### config.mk
export PLATFORM = asap7
export DESIGN_NAME = hazard_ctrl
export DESIGN_NICKNAME = d
export VERILOG_FILES = /design/src/rtl/hazard_pkg.sv /design/src/rtl/sat_counter.sv /design/src/rtl/hazard_ctrl.sv
export SDC_FILE = /design/constraint.sdc
export NUM_CORES = 1
export LEC_CHECK = 0
export BUFFER_PORTS_ARGS = -buffer_cell BUFx2_ASAP7_75t_R
export CAP_MARGIN = 40
export CELL_PAD_IN_SITES_DETAIL_PLACEMENT = 0
export CELL_PAD_IN_SITES_GLOBAL_PLACEMENT = 1
export CORE_ASPECT_RATIO = 1.75
export CORE_UTILIZATION = 44
export CORNER = BC
export DETAILED_ROUTE_END_ITERATION = 10
export GPL_TIMING_DRIVEN = 1
export PLACE_DENSITY = 0.92
export SYNTH_ARGS = -nofsm -noshare
export SYNTH_HDL_FRONTEND = slang
export SYNTH_HIERARCHICAL = 1
export SYNTH_MINIMUM_KEEP_SIZE = 0
export SYNTH_SLANG_ARGS = --single-unit
export TNS_END_PERCENT = 100
### constraint.sdc
# times in ps, capacitances in fF
create_clock -name clk -period 300 [get_ports clk]
set_input_delay 0 -clock clk [delete_from_list [all_inputs] [get_ports clk]]
set_output_delay 0 -clock clk [all_outputs]
set_load 0.5 [all_outputs]
### src/rtl/hazard_pkg.sv
// Shared types and constants for the pipeline hazard controller.
// Opcode map, forward-select encodings, FSM states and the source-operand decoder.
package hazard_pkg;

  localparam int unsigned INSTR_W = 16;
  localparam int unsigned OP_W    = 4;
  localparam int unsigned FWD_W   = 2;

  localparam logic [OP_W-1:0] OP_ADD  = 4'b0000;
  localparam logic [OP_W-1:0] OP_SUB  = 4'b0001;
  localparam logic [OP_W-1:0] OP_AND  = 4'b0010;
  localparam logic [OP_W-1:0] OP_OR   = 4'b0011;
  localparam logic [OP_W-1:0] OP_ADDI = 4'b0100;
  localparam logic [OP_W-1:0] OP_LW   = 4'b1000;
  localparam logic [OP_W-1:0] OP_SW   = 4'b1001;
  localparam logic [OP_W-1:0] OP_BEQ  = 4'b1010;
  localparam logic [OP_W-1:0] OP_NOP  = 4'b1111;

  localparam logic [FWD_W-1:0] FWD_RF    = 2'b00;
  localparam logic [FWD_W-1:0] FWD_EXMEM = 2'b01;
  localparam logic [FWD_W-1:0] FWD_MEMWB = 2'b10;

  typedef enum logic {
    ST_RUN    = 1'b0,
    ST_FREEZE = 1'b1
  } state_t;

  typedef struct packed {
    logic uses_a;   // instruction reads rs
    logic uses_b;   // instruction reads a second register
    logic b_is_rd;  // second source sits in the rd field (stores, branches)
  } src_use_t;

  // Which register fields an opcode actually reads; undefined opcodes read nothing.
  function automatic src_use_t decode_srcs(input logic [OP_W-1:0] op);
    src_use_t u;
    u = '0;
    case (op)
      OP_ADD, OP_SUB, OP_AND, OP_OR: begin
        u.uses_a = 1'b1;
        u.uses_b = 1'b1;
      end
      OP_ADDI, OP_LW: u.uses_a = 1'b1;
      OP_SW, OP_BEQ: begin
        u.uses_a  = 1'b1;
        u.uses_b  = 1'b1;
        u.b_is_rd = 1'b1;
      end
      default: u = '0;
    endcase
    return u;
  endfunction

endpackage

### src/rtl/sat_counter.sv
// Saturating event counter with synchronous clear taking priority over increment.
module sat_counter #(
  parameter int unsigned CNT_W = 16
) (
  input  logic             clk,
  input  logic             rst_n,
  input  logic             clr,
  input  logic             inc,
  output logic [CNT_W-1:0] cnt
);

  always_ff @(posedge clk or negedge rst_n) begin
    if (!rst_n) begin
      cnt <= '0;
    end else if (clr) begin
      cnt <= '0;
    end else if (inc && (cnt != {CNT_W{1'b1}})) begin
      cnt <= cnt + CNT_W'(1);
    end
  end

endmodule

### src/rtl/hazard_ctrl.sv
// Hazard controller for the 16-bit 5-stage core: load-use stalls, branch flushes,
// memory-busy freeze, registered EX forwarding selects and saturating statistics.
module hazard_ctrl
  import hazard_pkg::*;
#(
  parameter int unsigned CNT_W  = 16,
  parameter int unsigned NREG_W = 4
) (
  input  logic               clk,
  input  logic               rst_n,
  input  logic [INSTR_W-1:0] id_instr,
  input  logic               id_valid,
  input  logic [NREG_W-1:0]  ex_rd,
  input  logic               ex_regwrite,
  input  logic               ex_memread,
  input  logic [NREG_W-1:0]  mem_rd,
  input  logic               mem_regwrite,
  input  logic               branch_taken,
  input  logic               mem_busy,
  input  logic               cnt_clr,
  output logic               pc_we,
  output logic               ifid_we,
  output logic               ifid_flush,
  output logic               idex_we,
  output logic               idex_bubble,
  output logic [FWD_W-1:0]   fwd_a_sel,
  output logic [FWD_W-1:0]   fwd_b_sel,
  output logic [CNT_W-1:0]   stall_cnt,
  output logic [CNT_W-1:0]   flush_cnt,
  output logic [CNT_W-1:0]   freeze_cnt
);

  state_t            state_q, state_d;
  logic              flush_pend_q, flush_pend_d;
  src_use_t          use_c;
  logic [NREG_W-1:0] rd_c, rs_c, rt_c;
  logic [NREG_W-1:0] src_a_c, src_b_c;
  logic              need_a_c, need_b_c;
  logic              load_use_c;
  logic              stall_c, flush_c;
  logic [FWD_W-1:0]  fwd_a_c, fwd_b_c;

  // Source operand decode; register 0 and invalid slots never take part.
  assign use_c    = decode_srcs(id_instr[15:12]);
  assign rd_c     = NREG_W'(id_instr[11:8]);
  assign rs_c     = NREG_W'(id_instr[7:4]);
  assign rt_c     = NREG_W'(id_instr[3:0]);
  assign src_a_c  = rs_c;
  assign src_b_c  = use_c.b_is_rd ? rd_c : rt_c;
  assign need_a_c = id_valid && use_c.uses_a && (src_a_c != '0);
  assign need_b_c = id_valid && use_c.uses_b && (src_b_c != '0);

  assign load_use_c = ex_memread && ex_regwrite && (ex_rd != '0) &&
                      ((need_a_c && (src_a_c == ex_rd)) ||
                       (need_b_c && (src_b_c == ex_rd)));

  // Nearest producer wins: EX/MEM result is younger than MEM/WB.
  function automatic logic [FWD_W-1:0] fwd_sel(input logic need,
                                               input logic [NREG_W-1:0] src);
    if (need && ex_regwrite && (ex_rd == src)) begin
      return FWD_EXMEM;
    end else if (need && mem_regwrite && (mem_rd == src)) begin
      return FWD_MEMWB;
    end
    return FWD_RF;
  endfunction

  assign fwd_a_c = fwd_sel(need_a_c, src_a_c);
  assign fwd_b_c = fwd_sel(need_b_c, src_b_c);

  always_ff @(posedge clk or negedge rst_n) begin
    if (!rst_n) begin
      state_q      <= ST_RUN;
      flush_pend_q <= 1'b0;
    end else begin
      state_q      <= state_d;
      flush_pend_q <= flush_pend_d;
    end
  end

  // Next state and pipeline enables; freeze beats flush beats load-use stall.
  always_comb begin
    state_d      = state_q;
    flush_pend_d = flush_pend_q;
    pc_we        = 1'b1;
    ifid_we      = 1'b1;
    ifid_flush   = 1'b0;
    idex_we      = 1'b1;
    idex_bubble  = 1'b0;
    stall_c      = 1'b0;
    flush_c      = 1'b0;

    case (state_q)
      ST_RUN: begin
        if (mem_busy) begin
          state_d      = ST_FREEZE;
          flush_pend_d = flush_pend_q || branch_taken;
        end
      end
      ST_FREEZE: begin
        if (mem_busy) begin
          flush_pend_d = flush_pend_q || branch_taken;
        end else begin
          state_d = ST_RUN;
        end
      end
      default: state_d = ST_RUN;
    endcase

    if (mem_busy) begin
      pc_we   = 1'b0;
      ifid_we = 1'b0;
      idex_we = 1'b0;
    end else if (branch_taken || flush_pend_q) begin
      flush_c      = 1'b1;
      ifid_flush   = 1'b1;
      idex_bubble  = 1'b1;
      flush_pend_d = 1'b0;
    end else if (load_use_c) begin
      stall_c     = 1'b1;
      pc_we       = 1'b0;
      ifid_we     = 1'b0;
      idex_bubble = 1'b1;
    end
  end

  // Selects follow the instruction into ID/EX; a bubble carries no forwarding.
  always_ff @(posedge clk or negedge rst_n) begin
    if (!rst_n) begin
      fwd_a_sel <= FWD_RF;
      fwd_b_sel <= FWD_RF;
    end else if (idex_we) begin
      if (idex_bubble) begin
        fwd_a_sel <= FWD_RF;
        fwd_b_sel <= FWD_RF;
      end else begin
        fwd_a_sel <= fwd_a_c;
        fwd_b_sel <= fwd_b_c;
      end
    end
  end

  sat_counter #(.CNT_W(CNT_W)) u_stall_cnt (
    .clk   (clk),
    .rst_n (rst_n),
    .clr   (cnt_clr),
    .inc   (stall_c),
    .cnt   (stall_cnt)
  );

  sat_counter #(.CNT_W(CNT_W)) u_flush_cnt (
    .clk   (clk),
    .rst_n (rst_n),
    .clr   (cnt_clr),
    .inc   (flush_c),
    .cnt   (flush_cnt)
  );

  sat_counter #(.CNT_W(CNT_W)) u_freeze_cnt (
    .clk   (clk),
    .rst_n (rst_n),
    .clr   (cnt_clr),
    .inc   (mem_busy),
    .cnt   (freeze_cnt)
  );

endmodule

# After elaboration in Yosys (flattened, before gate mapping)
# Cells that the tools add are included.
[totals]
input_bits = 33
register_bits = 53
elab_cells = 93
output_inout_bits = 57
[classes]
n_mux = 36
addsub = 3
n_eq_ne = 16
n_reduce_logical = 32
[ops]
columns = ["op", "count"]
rows = [
  ["$mux 16", 6],
  ["$add 16x1->16 const B", 3],
  ["$ne 16x16->1 const B", 3],
  ["$eq 4x4->1", 6],
  ["$mux 1", 21],
  ["$logic_and 1x1->1", 20],
  ["$mux 2", 8],
  ["$eq 4x4->1 const B", 3],
  ["$reduce_bool 4->1", 3],
  ["$eq 4x2->1 const B", 2],
  ["$reduce_or 8->1", 1],
  ["$reduce_bool 2->1", 3],
  ["$reduce_or 6->1", 1],
  ["$eq 4x1->1 const B", 1],
  ["$eq 4x3->1 const B", 1],
  ["$logic_not 4->1", 1],
  ["$mux 4", 1],
  ["$logic_or 1x1->1", 2],
  ["$reduce_or 2->1", 1],
]

# Logic depth before layout (Yosys ltp)
# Gate-level depths: netlist (run 1).
[depth]
ltp_word = 15
mapped_depth = 12
mapped_depth_nobuf = 11

# By module
# The synthesis (run 1) kept the hierarchy.
[modules_own_cells]
columns = ["module", "area_each_um2", "instances", "seq_area_each_um2", "cells_per_inst"]
rows = [
  ["sat_counter", 12.860, 3, 6.065, 93],
  ["hazard_ctrl", 12.962, 1, 1.895, 104],
]

# Worst setup path after synthesis (run 1)
# No wires, ideal clock.
[synth_timing]
path_kind = "input to register"
startpoint = "input id_instr[14]"
endpoint = "register u_stall_cnt.cnt[13]"
cell_stages = 12
t_arrival_ps = 229.3
setup_ps = 14.8
n_path_buf = 1
slack_ps = 55.9
required_ps = 285.2
path_cell_list = "BUFx6f INVx1 AND4x2 OR3x2 AOI22x1 AO31x2 AND3x1 INVx1 OR3x2 OR4x2 NAND2x1 AND3x2"
[synth_via]
elab_chain_cells = 14
elab_cells_between_ends = 30
cone_classes = "eq/ne (8); mux (7); reduce/logical (15)"
[synth_rtl]
columns = ["element", "line", "text"]
rows = [
  ["start, declared", "hazard_ctrl.sv:11", "input logic [INSTR_W-1:0] id_instr,"],
  ["$eq 4x4->1", "hazard_pkg.sv:38", "case (op)"],
  ["$reduce_or 2->1", "n/a", ""],
  ["$mux 1", "hazard_pkg.sv:38", ""],
  ["$mux 4", "hazard_ctrl.sv:49", "assign src_b_c = use_c.b_is_rd ? rd_c : rt_c;"],
  ["$reduce_bool 4->1", "hazard_ctrl.sv:51", "assign need_b_c = id_valid && use_c.uses_b && (src_b_c != '0);"],
  ["$logic_and 1x1->1", "hazard_ctrl.sv:51", ""],
  ["$logic_and 1x1->1", "hazard_ctrl.sv:55", "(need_b_c && (src_b_c == ex_rd)));"],
  ["$logic_or 1x1->1 *", "hazard_ctrl.sv:54", "((need_a_c && (src_a_c == ex_rd)) ||"],
  ["$logic_and 1x1->1 *", "hazard_ctrl.sv:53", "assign load_use_c = ex_memread && ex_regwrite && (ex_rd != '0) &&"],
  ["$mux 1 *", "hazard_ctrl.sv:119", "end else if (load_use_c) begin"],
  ["$mux 1 *", "hazard_ctrl.sv:114", "end else if (branch_taken || flush_pend_q) begin"],
  ["$mux 1 *", "hazard_ctrl.sv:110", "if (mem_busy) begin"],
  ["named net stall_c", "hazard_ctrl.sv:40", "logic stall_c, flush_c;"],
  ["$logic_and 1x1->1 *", "sat_counter.sv:17", "end else if (inc && (cnt != {CNT_W{1'b1}})) begin"],
  ["$reduce_bool 2->1 (no source line) *", "n/a", ""],
  ["end signal, assigned", "sat_counter.sv:18", "cnt <= cnt + CNT_W'(1);"],
  ["end, declared", "sat_counter.sv:9", "output logic [CNT_W-1:0] cnt"],
]
# The timed path passes the listed nets; every way through them passes the cells marked *.
# A chain may end at the register's enable or synchronous reset.

# Worst setup path after layout (run 1)
[layout_timing]
startpoint = "input id_instr[13]"
endpoint = "register u_stall_cnt.cnt[13]"
# Same word-level chain as after synthesis.

==> reports/results.env, run 1 <==
RUN_STATUS='finished, final reports clean'
PWR_DENSITY_CELL_nW_PER_UM2=6025
SYNTH-ADDER-AREA-SHARE_PCT=0
TIMING_WORST_SLEW_PIN_VALUE_PS=81.06
GRT_MAX_DEGREE=54
CELL_INTERNAL_POWER_uW=251.2
HOLD_CLASS='primary input to async pin'
P_SW_uW=138.2
FINAL-SETUP-VIOL-COUNT=0
YOSYSSEQAREASHARE_PCT=38.98
GLOBAL_ROUTE_USAGE_SUM_PCT=8.350
PORTION_OF_SYNTHESIZED_CELL_AREA_OCCUPIED_BY_THE_LEADING_CELL_TYPE_PCT=38.98
SYNTH_TOP_CELLS_BY_AREA='DFFASRHQNx1_ASAP7_75t_R (39%), INVx1_ASAP7_75t_R (5.6%), XNOR2x2_ASAP7_75t_R (5.3%), AND3x1_ASAP7_75t_R (5.1%), NAND2x1_ASAP7_75t_R (4.2%)'
SYN_TO_FINAL_GROWTH_PCT=25.40
PORT_BUFFERS=89
SYNTH_COMPOUND_GATE_AREA_SHARE_PCT=16.78
FINCLKSKEW_PS=3.281
IR_DROP_uV=2831
MAIN_COMBINATIONAL_CELL_FAMILY_BY_AREA_AFTER_SYNTHESIS='simple AND/OR/NAND/NOR gates'
WORST_SETUP_PATH_END_KIND='register'
FINALNONFILLERCELLS=642
DRT_ITER0_MARKERS=82
TIMING.SETUP.CRITICAL_PATH_CLASS='primary input to register'
VIAS_PER_CELL=6.229
HPWL_UM=876
POST-PLACE-CELLS=616
GLOBAL_ROUTE.OVERFLOW_TOTAL=0
POSTSYNTH.ASYNCRESETSHARE_PCT=100.0
DRT_DRC_VIOLATIONS_LEFT=0
SYNTHESIZED_AREA_FRACTION_OCCUPIED_BY_AND_OR_NAND_NOR_CELLS_PCT=29.73
ANTENNA_VIOLATING_NETS_POST_ROUTE=0
WORSTREGTOREGCELLS=5
YS.WARNINGS.COUNT=35
FILLCELLCOUNT=697
CTS_CLOCK_PIN_SLEW_FOR_THE_WORST_SETUP_AND_HOLD_PATHS_PS=20
ROUTE.FINAL.WIRE_LENGTH_UM=1103
PLACEABLECOREAREA_SQ_UM=114.5
FIN_SETUP_TNS_PS=0
GRT_PASS1_WL_UM=1808
FINALCRITICALPERIOD_PS=236.4
DRTPASS1ITERATIONS=4
SYNTH_LARGEST_AREA_CELL='DFFASRHQNx1_ASAP7_75t_R'
AVGSYNTHCELLAREA_SQ_UM=0.1346
MAX-CAP-VIOLATIONS=0
CRIT_PATH_START_KIND='primary input'
FP.DIEAREA_SQ_UM=166.1
POST-ROUTE-PERIOD-UTIL_PCT=78.80
CLK-INSERTION-DELAY-LATE_PS=45
YS_DOMINANT_REG_CELL='DFFASRHQNx1_ASAP7_75t_R'
CTS-BUFFERS-INSERTED=5
DIE_Y_UM=16.32
SYN_AREA_SQ_UM=51.54
COMB_POWER_SHARE_PCT=23.9
WORSTPATHMAXFANOUT=6
SYNTHESIS.INSTANCES=383
NETLIST-CELL-TYPE-COUNT=41
ANTENNADIODECOUNT=0
TRITONCTS_CLOCK_TREE='done'
TIMING.FINAL.HOLD_VIOLATIONS=0
SHARE_CLK_OF_TOTAL_POWER_PCT=37.2
FLOORPLAN.INITIALDENSITY_PCT=45.02
GP_CONGESTION=0.5799
SW_FRAC_OF_TOTAL_PCT=35.48
POST_DRT_WL_PER_CELL_UM=1.718
VIAS=3999
CLOCK_SINK_COUNT=53
RRSETUPSLACK_PS=80
PIN_COUNT=90
POWER.SHARE.SEQUENTIAL_PCT=38.9
ACHIEVABLE-FREQUENCY_GHz=4.230
WORSTPATHREQUIRED_PS=331
FINAL_LAYOUT_SIZE_SUFFIX_GT1_SHARE_PCT=37.92
DIE_SPAN_X_UM=10.18
XOR_AND_XNOR_AREA_SHARE_AFTER_SYNTHESIS_PCT=6.591
HOLDWS_PS=2.208
PLACEMENTROWS=52
REPORT.FINAL.SLEW_VIOL_COUNT=0
MAXSLEWHEADROOM_PCT=74.67
CTS_RESIZED=0
CLOCK_PATH_BUFFERS=2
H-TREE-DEPTH=2
WORSTREG2REGSTART='u_stall_cnt/cnt[0]'
SETUP_REPAIR_AFTER_GLOBAL_ROUTING_MISSED_ITS_MARGIN='no'
NUMBER_OF_GLOBAL_ROUTE_VIAS_BEFORE_REPAIR=4053
FINAL_NETS=570
CLK_ROOT_BUFFER_CELL='BUFx4_ASAP7_75t_R'
SYNTH-SEQ-CELLS=53
R2R_END='u_stall_cnt/cnt[13]'
P_LEAK_nW=32.90
WORSTPATHARRIVAL_PS=267
==> layout make-up <==
class / instances / area, sq um / share of cell area (%)
Timing Repair Buffer: 107 / 8.048 / 12.45
Tie cell: 53 / 2.318 / 3.587
Clock inverter: 1 / 0.07290 / 0.1128
Sequential cell: 53 / 20.09 / 31.09
Tap cell: 104 / 3.033 / 4.692
Clock buffer: 7 / 0.7582 / 1.173
Multi-Input combinational cell: 250 / 27.37 / 42.34
Inverter: 67 / 2.945 / 4.557
==> critical path: stages <==
cell                 delay (ps)
BUFx2_ASAP7_75t_R            18
XNOR2x1_ASAP7_75t_R          26
OR3x2_ASAP7_75t_R            34
AO21x1_ASAP7_75t_R           22
AOI21x1_ASAP7_75t_R          12
AO31x2_ASAP7_75t_R           19
AND3x1_ASAP7_75t_R           19
INVx1_ASAP7_75t_R            16
OR3x2_ASAP7_75t_R            34
OR4x2_ASAP7_75t_R            35
NAND2x1_ASAP7_75t_R           9
AND3x2_ASAP7_75t_R           21
==> routing by layer <==
layer,track usage [%],up-vias,wire [um]
M7,0,-,0
M6,0,0,0
M5,3.516,0,61
M4,2.536,62,81
M3,19.78,209,629
M2,14.30,2170,332
M1,-,1558,-
==> per-stage QoR <==
stage	power, mW	util (%)	setup WS, ps	cell area (sq um)
final	0.3894	56.46	63.60	64.63
after global routing	0.4019	56.46	61.01	64.63
after CTS	0.3888	55.99	66.10	64.09
after detailed placement	0.2429	54.37	19.52	62.24
after global placement	0.2419	54.37	22.63	62.24
after floorplan	0.2169	-	55.93	53.68
==> power by group through the flow <==
stage / sequential, mW / combinational (mW) / clock [mW]
global route: 0.152 / 0.0977 / 0.153
finish: 0.151 / 0.0930 / 0.145
floorplan: 0.154 / 0.0625 / 0
global placement: 0.156 / 0.0855 / 0
CTS: 0.151 / 0.0902 / 0.147
detailed placement: 0.156 / 0.0865 / 0
==> state kept, by name, summed over array words and instances (netlist names) <==
| name | flops |
|---|---|
| u_freeze_cnt/cnt | 16 |
| u_stall_cnt/cnt | 16 |
| fwd_a_sel | 2 |
| flush_pend_q | 1 |
| fwd_b_sel | 2 |
| u_flush_cnt/cnt | 16 |
==> synthesized netlist by cell type, types with 5 or more instances <==
master,number
OA21x2_ASAP7_75t_R,5
AND3x1_ASAP7_75t_R,30
OA211x2_ASAP7_75t_R,5
NAND2x1_ASAP7_75t_R,25
DFFASRHQNx1_ASAP7_75t_R,53
OAI21x1_ASAP7_75t_R,15
OR4x1_ASAP7_75t_R,19
OR4x2_ASAP7_75t_R,10
INVx1_ASAP7_75t_R,66
AO21x1_ASAP7_75t_R,18
OR3x1_ASAP7_75t_R,11
OR3x2_ASAP7_75t_R,12
AND4x1_ASAP7_75t_R,7
AND2x2_ASAP7_75t_R,9
OR3x4_ASAP7_75t_R,6
OA31x2_ASAP7_75t_R,5
NOR2x1_ASAP7_75t_R,13
AOI21x1_ASAP7_75t_R,10
XNOR2x2_ASAP7_75t_R,17
==> logic make-up after synthesis <==
group                  after synthesis
buffers and inverters               76
other                                4
XOR/XNOR                            21
AO/OA/AOI/OAI                       71
AND/OR/NAND/NOR                    158
flip-flops                          53
==> how the worst max path moves through the flow <==
stage / start / end / slack (ps) / cells after the start
finish: id_instr[13] / u_stall_cnt/cnt[13] / 64 / 12
global route: id_instr[13] / u_stall_cnt/cnt[13] / 61 / 12
CTS: id_instr[13] / u_stall_cnt/cnt[13] / 66 / 12
detailed placement: id_instr[13] / u_stall_cnt/cnt[13] / 20 / 12
global placement: id_instr[13] / u_stall_cnt/cnt[13] / 23 / 12
floorplan: id_instr[14] / u_stall_cnt/cnt[13] / 56 / 12
==> layout by cell type, fill, tap and decap left out, drive strengths merged, types with 8 or more instances in the layout <==
cell type	count
BUF	114
INV	68
DFFASRHQN	53
TIEHI	53
AND3	33
OR4	29
OR3	29
NAND2	25
AO21	19
XNOR2	18
OAI21	15
NOR2	13
AND2	12
AOI21	10
AND4	8
==> what timing repair did <==
action	4_1_cts	5_1_grt
hold endpoints to repair	64	12
hold buffers	14	3
setup buffers	0	0
Power figures use the tool's default switching activity.
==> inputs of run 2 (changes only) <==
Settings changed: CORE_UTILIZATION 44 to 39, PLACE_DENSITY 0.92 to 0.87.
Clock period 300 ps to 205 ps, I/O delays scaled along.
==> reports/results.env, run 2 (synthesis results as in run 1) <==
MOST-COMMON-LAYOUT-CELLS='BUFx2_ASAP7_75t_R (104), BUFx3_ASAP7_75t_R (67), INVx1_ASAP7_75t_R (64), DFFASRHQNx1_ASAP7_75t_R (53), TIEHIx1_ASAP7_75t_R (53)'
HOLD_CLASS='primary input to register'
GLOBAL_ROUTE_USAGE_SUM_PCT=8.122  # -0.23 points
WORST_SETUP_PATH_END_KIND='register'
TRITONCTS_CLOCK_TREE='done'
CTS-BUFFERS-INSERTED=5  # unchanged
PATH_BUF_INV=2  # unchanged
DIE_SPAN_X_UM=10.69  # +5.0%
GP_CONGESTION=0.5638  # -2.8%
FLOORPLAN.INITIALDENSITY_PCT=39.45  # -5.6 points
ROUTE.FINAL.WIRE_LENGTH_UM=1197  # +8.5%
CLOCK_SINK_COUNT=53  # unchanged
ACHIEVABLE-FREQUENCY_GHz=4.849
TIMING.SETUP.CRITICAL_PATH_CLASS='primary input to register'
VIAS_PER_CELL=5.960  # -4.3%
TOP_REGS='u_flush_cnt/cnt (16), u_freeze_cnt/cnt (16), u_stall_cnt/cnt (16)'
ANTENNA_VIOLATING_NETS_POST_ROUTE=0  # unchanged
PIN_COUNT=90  # unchanged
TIMING_WORST_SLEW_PIN_VALUE_PS=84.56  # +3.497 ps
FINALCRITICALPERIOD_PS=206.2
TIMING.CRITICAL_PATH.CELLS='BUFx12f > XOR2x1 > AND4x2 > OR3x2 > AOI22x1 > AO31x2 > AND3x1 > INVx2 > OR3x2 > OR4x2 > NAND2x1 > AND3x2'
SYN_TO_FINAL_GROWTH_PCT=38.13
CRITPATHTOPFAMILY='simple AND/OR/NAND/NOR gates'
WORSTPATHREQUIRED_PS=238  # -93 ps
SETUP_SLACK_PS=-1.248  # -64.85 ps
GRT_PASS1_WL_UM=1957  # +8.2%
HPWL_UM=999.4  # +14%
VIOLATED_CHECKS='setup timing'
PORT_BUFFERS=89  # unchanged
PLACEMENTROWS=56  # +7.7%
MAXSLEWHEADROOM_PCT=73.57  # -1.1 points
DRT_ITER0_MARKERS=53  # -35%
POST-PLACE-CELLS=692  # +12%
FINAL_LAYOUT_SIZE_SUFFIX_GT1_SHARE_PCT=45.45  # +7.5 points
IR_DROP_uV=3881  # +37%
H-TREE-DEPTH=2  # unchanged
TIMING.CRITICAL_PATH.SLOWEST_CELL_DELAY_PS=34  # about the same
CLK-INSERTION-DELAY-LATE_PS=45  # about the same
DP_WORST_SETUP_SLACK_PS=-56.43  # -75.95 ps
TIMING.FINAL.HOLD_VIOLATIONS=0  # unchanged
FINCLKSKEW_PS=3.521  # +0.2397 ps
PLACEABLECOREAREA_SQ_UM=130.6  # +14%
WORSTPATHMAXFANOUT=7  # +1
FP.DIEAREA_SQ_UM=184.0  # +11%
CRIT_PATH_START_KIND='primary input'
DRT_DRC_VIOLATIONS_LEFT=0  # unchanged
DIE_Y_UM=17.21  # +5.5%
CTS_CLOCK_PIN_SLEW_FOR_THE_WORST_SETUP_AND_HOLD_PATHS_PS=22  # +2 ps
REPORT.FINAL.SLEW_VIOL_COUNT=0  # unchanged
CLOCK_PATH_BUFFERS=2  # unchanged
MAX-CAP-VIOLATIONS=0  # unchanged
FINAL-SETUP-VIOL-COUNT=1  # +1
WORSTPATHARRIVAL_PS=239  # -28 ps
FINALNONFILLERCELLS=717  # +12%
POST_DRT_WL_PER_CELL_UM=1.669  # -2.8%
CRIT_TOP_CELL='OR3x2_ASAP7_75t_R'
PWR_DENSITY_CELL_nW_PER_UM2=8333  # +38%
FINAL_NETS=637  # +12%
ANTENNADIODECOUNT=0  # unchanged
CLK_ROOT_BUFFER_CELL='BUFx4_ASAP7_75t_R'
POST-ROUTE-PERIOD-UTIL_PCT=100.6
VIAS=4273  # +6.9%
DRTPASS1ITERATIONS=3  # -1
P_TOTAL_uW=593.3  # +52%
P_LEAK_nW=41.05  # +25%
CRITPATHSLOWESTCELL='OR4x2_ASAP7_75t_R'
FIN_SETUP_TNS_PS=-1.248  # -1.248 ps
GLOBAL_ROUTE.OVERFLOW_TOTAL=0  # unchanged
GRT_MAX_DEGREE=29  # -46%
MOSTFREQUENTLAYOUTCELL='BUFx2_ASAP7_75t_R'
RUN_STATUS='complete, but fails checks'
NUMBER_OF_GLOBAL_ROUTE_VIAS_BEFORE_REPAIR=4384  # +8.2%
SETUP_REPAIR_AFTER_GLOBAL_ROUTING_MISSED_ITS_MARGIN='yes'
==> run 2: path summary, 6_finish.rpt <==
check / startpoint / endpoint / slack, ps / depth (start not counted)
worst max-delay path: id_instr[13] / u_stall_cnt/cnt[13] / -1 / 12
worst min-delay path: ex_regwrite / fwd_a_sel[1] / 5 / 5
worst max register to register: flush_pend_q / u_flush_cnt/cnt[13] / 6 / 7
worst min register to register: u_flush_cnt/cnt[15] / u_flush_cnt/cnt[15] / 43 / 1
max in group asynchronous: rst_n / u_flush_cnt/cnt[14] / 173 / 5
min in group asynchronous: rst_n / u_freeze_cnt/cnt[10] / 7 / 6
==> run 2: through the flow <==
stage	instance area [sq um]	hold WS [ps]	utilization, %
after floorplan	53.74	-16.90	-
after global placement	68.54	15.05	52.47
after detailed placement	68.54	14.76	52.47
after CTS	70.96	3.009	54.32
after global routing	71.19	4.524	54.50
final	71.19	4.975	54.50
==> run 2: per-layer routing <==
layer / vias to the layer above / GRT usage [%] / wire, um
M1: 1693 / - / -
M3: 220 / 19.40 / 696
M2: 2308 / 14.66 / 369
M5: 0 / 2.906 / 50
M4: 52 / 1.880 / 81
M7: - / 0 / 0
M6: 0 / 0 / 0
==> run 2: power by group <==
part	total (mW)	leakage (nW)	internal (mW)	switching, mW
Clock	0.213	0.627	0.0719	0.141
Sequential	0.218	5.30	0.216	0.00150
Combinational	0.163	35.1	0.0795	0.0833
==> run 2: worst min-delay path: stages <==
cell	delay, ps
BUFx2_ASAP7_75t_R	10
BUFx2_ASAP7_75t_R	15
NAND2x1_ASAP7_75t_R	7
AND5x1_ASAP7_75t_R	17
AO22x1_ASAP7_75t_R	13
==> run 2: area by class of cell <==
class	instances	area, sq um
Fill cell	762	59.44
Multi-Input combinational cell	250	27.40
Sequential cell	53	20.09
Timing Repair Buffer	174	14.11
Tap cell	112	3.266
Inverter	67	2.974
Tie cell	53	2.318
Clock inverter	3	0.5249
Clock buffer	5	0.5103
==> run 2: repair_timing <==
| item | in CTS | in global routing |
|---|---|---|
| gates cloned | 0 | 0 |
| gates resized for setup | 6 | 2 |
| hold buffers | 17 | 0 |
| setup endpoints to repair | 8 | 6 |
| setup buffers | 0 | 0 |
| pin swaps | 12 | 10 |
| endpoints found under the hold margin | 36 | 0 |
==> inputs of run 3 (changes only) <==
Settings changed: ABC_AREA set to 1, CORE_UTILIZATION 39 to 41, PLACE_DENSITY 0.87 to 0.89.
==> reports/results.env, run 3 <==
RUN_STATUS='finished, final reports clean'
FP.DIEAREA_SQ_UM=223.6  # +22%
GP_CONGESTION=0.5551  # -1.5%
SETUP_REPAIR_AFTER_GLOBAL_ROUTING_MISSED_ITS_MARGIN='yes'
WL_M4_UM=103  # +27%
TOP_REGS='u_flush_cnt/cnt (16), u_freeze_cnt/cnt (16), u_stall_cnt/cnt (16)'
POST_DRT_WL_PER_CELL_UM=1.645  # -1.5%
WORST_SETUP_PATH_END_KIND='register'
SYN_TO_FINAL_GROWTH_PCT=29.57
FINALCRITICALPERIOD_PS=199.2  # -7.057 ps
YOSYSSEQAREASHARE_PCT=29.51  # -9.5 points
AVGSYNTHCELLAREA_SQ_UM=0.1209  # -10%
ANTENNADIODECOUNT=0  # unchanged
CLOCK_SINK_COUNT=53  # unchanged
WORSTPATHARRIVAL_PS=240  # about the same
FINAL-SETUP-VIOL-COUNT=0  # -1
DIE_SPAN_X_UM=11.74  # +9.8%
HPWL_UM=1247  # +25%
IR_DROP_uV=3138  # -19%
TIMING.CRITICAL_PATH.CELLS='BUFx3 > INVx3 > NOR2x2 > NAND2x2 > OAI21x1 > NAND2x2 > NAND2x2 > OAI21x1 > NOR3x1 > OAI21x1 > NOR3x1 > INVx1 > AOI21x1 > BUFx3 > NAND3x1 > OAI21x1'
SYNTHESIS.INSTANCES=563  # +47%
PORTION_OF_SYNTHESIZED_CELL_AREA_OCCUPIED_BY_THE_LEADING_CELL_TYPE_PCT=29.51  # -9.5 points
MAX-CAP-VIOLATIONS=0  # unchanged
PLACEMENTROWS=62  # +11%
H-TREE-DEPTH=2  # unchanged
SYNTH_LARGEST_AREA_CELL='DFFASRHQNx1_ASAP7_75t_R'
DP_WORST_SETUP_SLACK_PS=-41.64  # +14.79 ps
ROUTE.FINAL.WIRE_LENGTH_UM=1479  # +24%
CTS-BUFFERS-INSERTED=5  # unchanged
P_TOTAL_uW=677.4  # +14%
VIAS=5147  # +20%
POST-PLACE-CELLS=871  # +26%
PORT_BUFFERS=89  # unchanged
CLOCK_PATH_BUFFERS=2  # unchanged
YS.WARNINGS.COUNT=35  # unchanged
GR-USAGE-M2_PCT=14.82  # +0.16 points
CRITPATHSLOWESTCELL='BUFx3_ASAP7_75t_R'
ROUTE.M3.WL_UM=871  # +25%
FINAL_NETS=808  # +27%
HOLD_CLASS='primary input to async pin'
FIN_AREA_SQ_UM=88.22  # +24%
DRT_DRC_VIOLATIONS_LEFT=0  # unchanged
FINISH.UTILIZATION_PCT=54.52  # about the same
SYN_AREA_SQ_UM=68.09  # +32%
DIE_Y_UM=19.05  # +11%
ANTENNA_VIOLATING_NETS_POST_ROUTE=0  # unchanged
NUMBER_OF_GLOBAL_ROUTE_VIAS_BEFORE_REPAIR=5348  # +22%
SYNTH_TOP_CELLS_BY_AREA='DFFASRHQNx1_ASAP7_75t_R (30%), NAND2x1_ASAP7_75t_R (15%), OAI21x1_ASAP7_75t_R (11%), NOR2x1_ASAP7_75t_R (8.9%), AOI21x1_ASAP7_75t_R (6.7%)'
DPL_CELL_AREA_SQ_UM=85.23  # +24%
PATH_BUF_INV=4  # +2
DRTPASS1ITERATIONS=3  # unchanged
REPORT.FINAL.SLEW_VIOL_COUNT=0  # unchanged
GLOBAL_ROUTE_USAGE_SUM_PCT=8.285  # +0.16 points
VIAS_PER_CELL=5.725  # -3.9%
P_LEAK_nW=49.50  # +21%
CRIT_PATH_START_KIND='primary input'
POST-ROUTE-PERIOD-UTIL_PCT=97.17  # -3.4 points
GRTUSAGEM4_PCT=2.063  # +0.18 points
FINAL_LAYOUT_SIZE_SUFFIX_GT1_SHARE_PCT=33.29  # -12 points
CRIT_TOP_CELL='OAI21x1_ASAP7_75t_R'
TIMING_WORST_SLEW_PIN_VALUE_PS=120.4  # +35.87 ps
MOST_COMMON_CELL_IN_THE_SYNTHESIZED_NETLIST='NAND2x1_ASAP7_75t_R'
FLOORPLAN.INITIALDENSITY_PCT=42.08  # +2.6 points
MOST-COMMON-LAYOUT-CELLS='NAND2x1_ASAP7_75t_R (103), BUFx2_ASAP7_75t_R (103), INVx1_ASAP7_75t_R (94), NOR2x1_ASAP7_75t_R (67), OAI21x1_ASAP7_75t_R (65)'
WP_DEPTH=16  # +4
TIMING.SETUP.CRITICAL_PATH_CLASS='primary input to register'
GRTUSAGEM3_PCT=20.10  # +0.70 points
SETUP_SLACK_PS=5.809  # +7.057 ps
TIMING.CRITICAL_PATH.SLOWEST_CELL_DELAY_PS=22  # -12 ps
FINALNONFILLERCELLS=899  # +25%
FINCLKSKEW_PS=3.169  # -0.3522 ps
GRT_MAX_DEGREE=34  # +17%
CRITPATHTOPFAMILY='simple AND/OR/NAND/NOR gates'
FILLCELLCOUNT=909  # +19%
CTS_CLOCK_PIN_SLEW_FOR_THE_WORST_SETUP_AND_HOLD_PATHS_PS=22  # about the same
POSTSYNTH.ASYNCRESETSHARE_PCT=100.0  # unchanged
TRITONCTS_CLOCK_TREE='done'
WORSTPATHMAXFANOUT=8  # +1
WL_M2_UM=452  # +22%
YS_DOMINANT_REG_CELL='DFFASRHQNx1_ASAP7_75t_R'
MAXSLEWHEADROOM_PCT=62.36  # -11 points
NETLIST-CELL-TYPE-COUNT=28  # -32%
PIN_COUNT=90  # unchanged
WORSTREGTOREGCELLS=8  # +1
SYNTH_COMMON_CELLS='NAND2x1_ASAP7_75t_R (114), INVx1_ASAP7_75t_R (96), NOR2x1_ASAP7_75t_R (69)'
WORSTPATHREQUIRED_PS=246  # +8 ps
CLK-INSERTION-DELAY-LATE_PS=45  # about the same
SYNTH-SEQ-CELLS=53  # unchanged
PWR_DENSITY_CELL_nW_PER_UM2=7678  # -7.9%
DRT_ITER0_MARKERS=60  # +13%
ACHIEVABLE-FREQUENCY_GHz=5.020  # +3.5%
PLACEABLECOREAREA_SQ_UM=161.8  # +24%
TIMING.FINAL.HOLD_VIOLATIONS=0  # unchanged
GLOBAL_ROUTE.OVERFLOW_TOTAL=0  # unchanged
GRT_PASS1_WL_UM=2421  # +24%
MOST_USED_ROUTING_LAYER_IN_GLOBAL_ROUTING='M3'
CLK_ROOT_BUFFER_CELL='BUFx4_ASAP7_75t_R'
-- run 3: logic make-up after synthesis --
group / Yosys count / synth area share, %
simple gates: 257 / 36.96
compound gates: 118 / 20.13
buf+inv: 110 / 8.137
flops: 53 / 29.51
xor+xnor: 21 / 5.011
other cells: 4 / 0.2570
-- run 3: routing by layer --
layer  up-vias  part of all wire (%)
M7           -                     0
M6           0                     0
M5           0                   3.5
M4          42                   7.0
M3         218                    59
M2        2790                    31
M1        2097                     -
-- run 3: final cells by class --
| cell class | instances | area, sq um | share of cell area [%] |
|---|---|---|---|
| multi-input combinational | 396 | 43.30 | 49.08 |
| sequential | 53 | 20.09 | 22.77 |
| timing repair buffer | 170 | 13.88 | 15.73 |
| inverter | 96 | 4.257 | 4.826 |
| tap | 124 | 3.616 | 4.098 |
| tie | 53 | 2.318 | 2.628 |
| clock buffer | 7 | 0.7582 | 0.8594 |
-- run 3: final timing paths --
| path | startpoint | endpoint | slack (ps) |
|---|---|---|---|
| min in group clk | cnt_clr | u_freeze_cnt/cnt[7] | 2 |
| worst min register to register | fwd_b_sel[0] | fwd_b_sel[0] | 49 |
| worst min-delay path | rst_n | u_freeze_cnt/cnt[12] | 1 |
| worst max register to register | u_stall_cnt/cnt[0] | u_stall_cnt/cnt[8] | 8 |
| worst max-delay path | id_instr[15] | u_stall_cnt/cnt[3] | 6 |
| max in group asynchronous | rst_n | fwd_a_sel[1] | 150 |
-- run 3: per-stage QoR --
step	hold slack, ps	TNS (ps)
final	1.169	0
after global routing	1.377	-5.246
after CTS	0.6676	0
after detailed placement	24.82	-560.7
after global placement	24.69	-472.1
after floorplan	-16.90	-395.5
-- run 3: where the power goes --
part           switching (mW)  internal [mW]  total (mW)
Clock                   0.125         0.0873       0.213
Combinational           0.136         0.0944       0.230
Sequential            0.00682          0.228       0.235
-- run 3: worst reg2reg max path, stage delays in order, from the launching register on --
cell	delay, ps
DFFASRHQNx1_ASAP7_75t_R	51
NOR2x2_ASAP7_75t_R	17
NAND2x2_ASAP7_75t_R	18
NOR2x2_ASAP7_75t_R	14
NAND2x1_ASAP7_75t_R	12
AOI21x1_ASAP7_75t_R	16
BUFx6f_ASAP7_75t_R	26
BUFx3_ASAP7_75t_R	22
OAI21x1_ASAP7_75t_R	9
-- run 3: repair_timing --
item | CTS | global route
gates resized for setup | 0 | 15
hold buffers | 17 | 0
setup endpoints to repair | 0 | 6
hold endpoints to repair | 44 | 0
setup buffers | 0 | 5
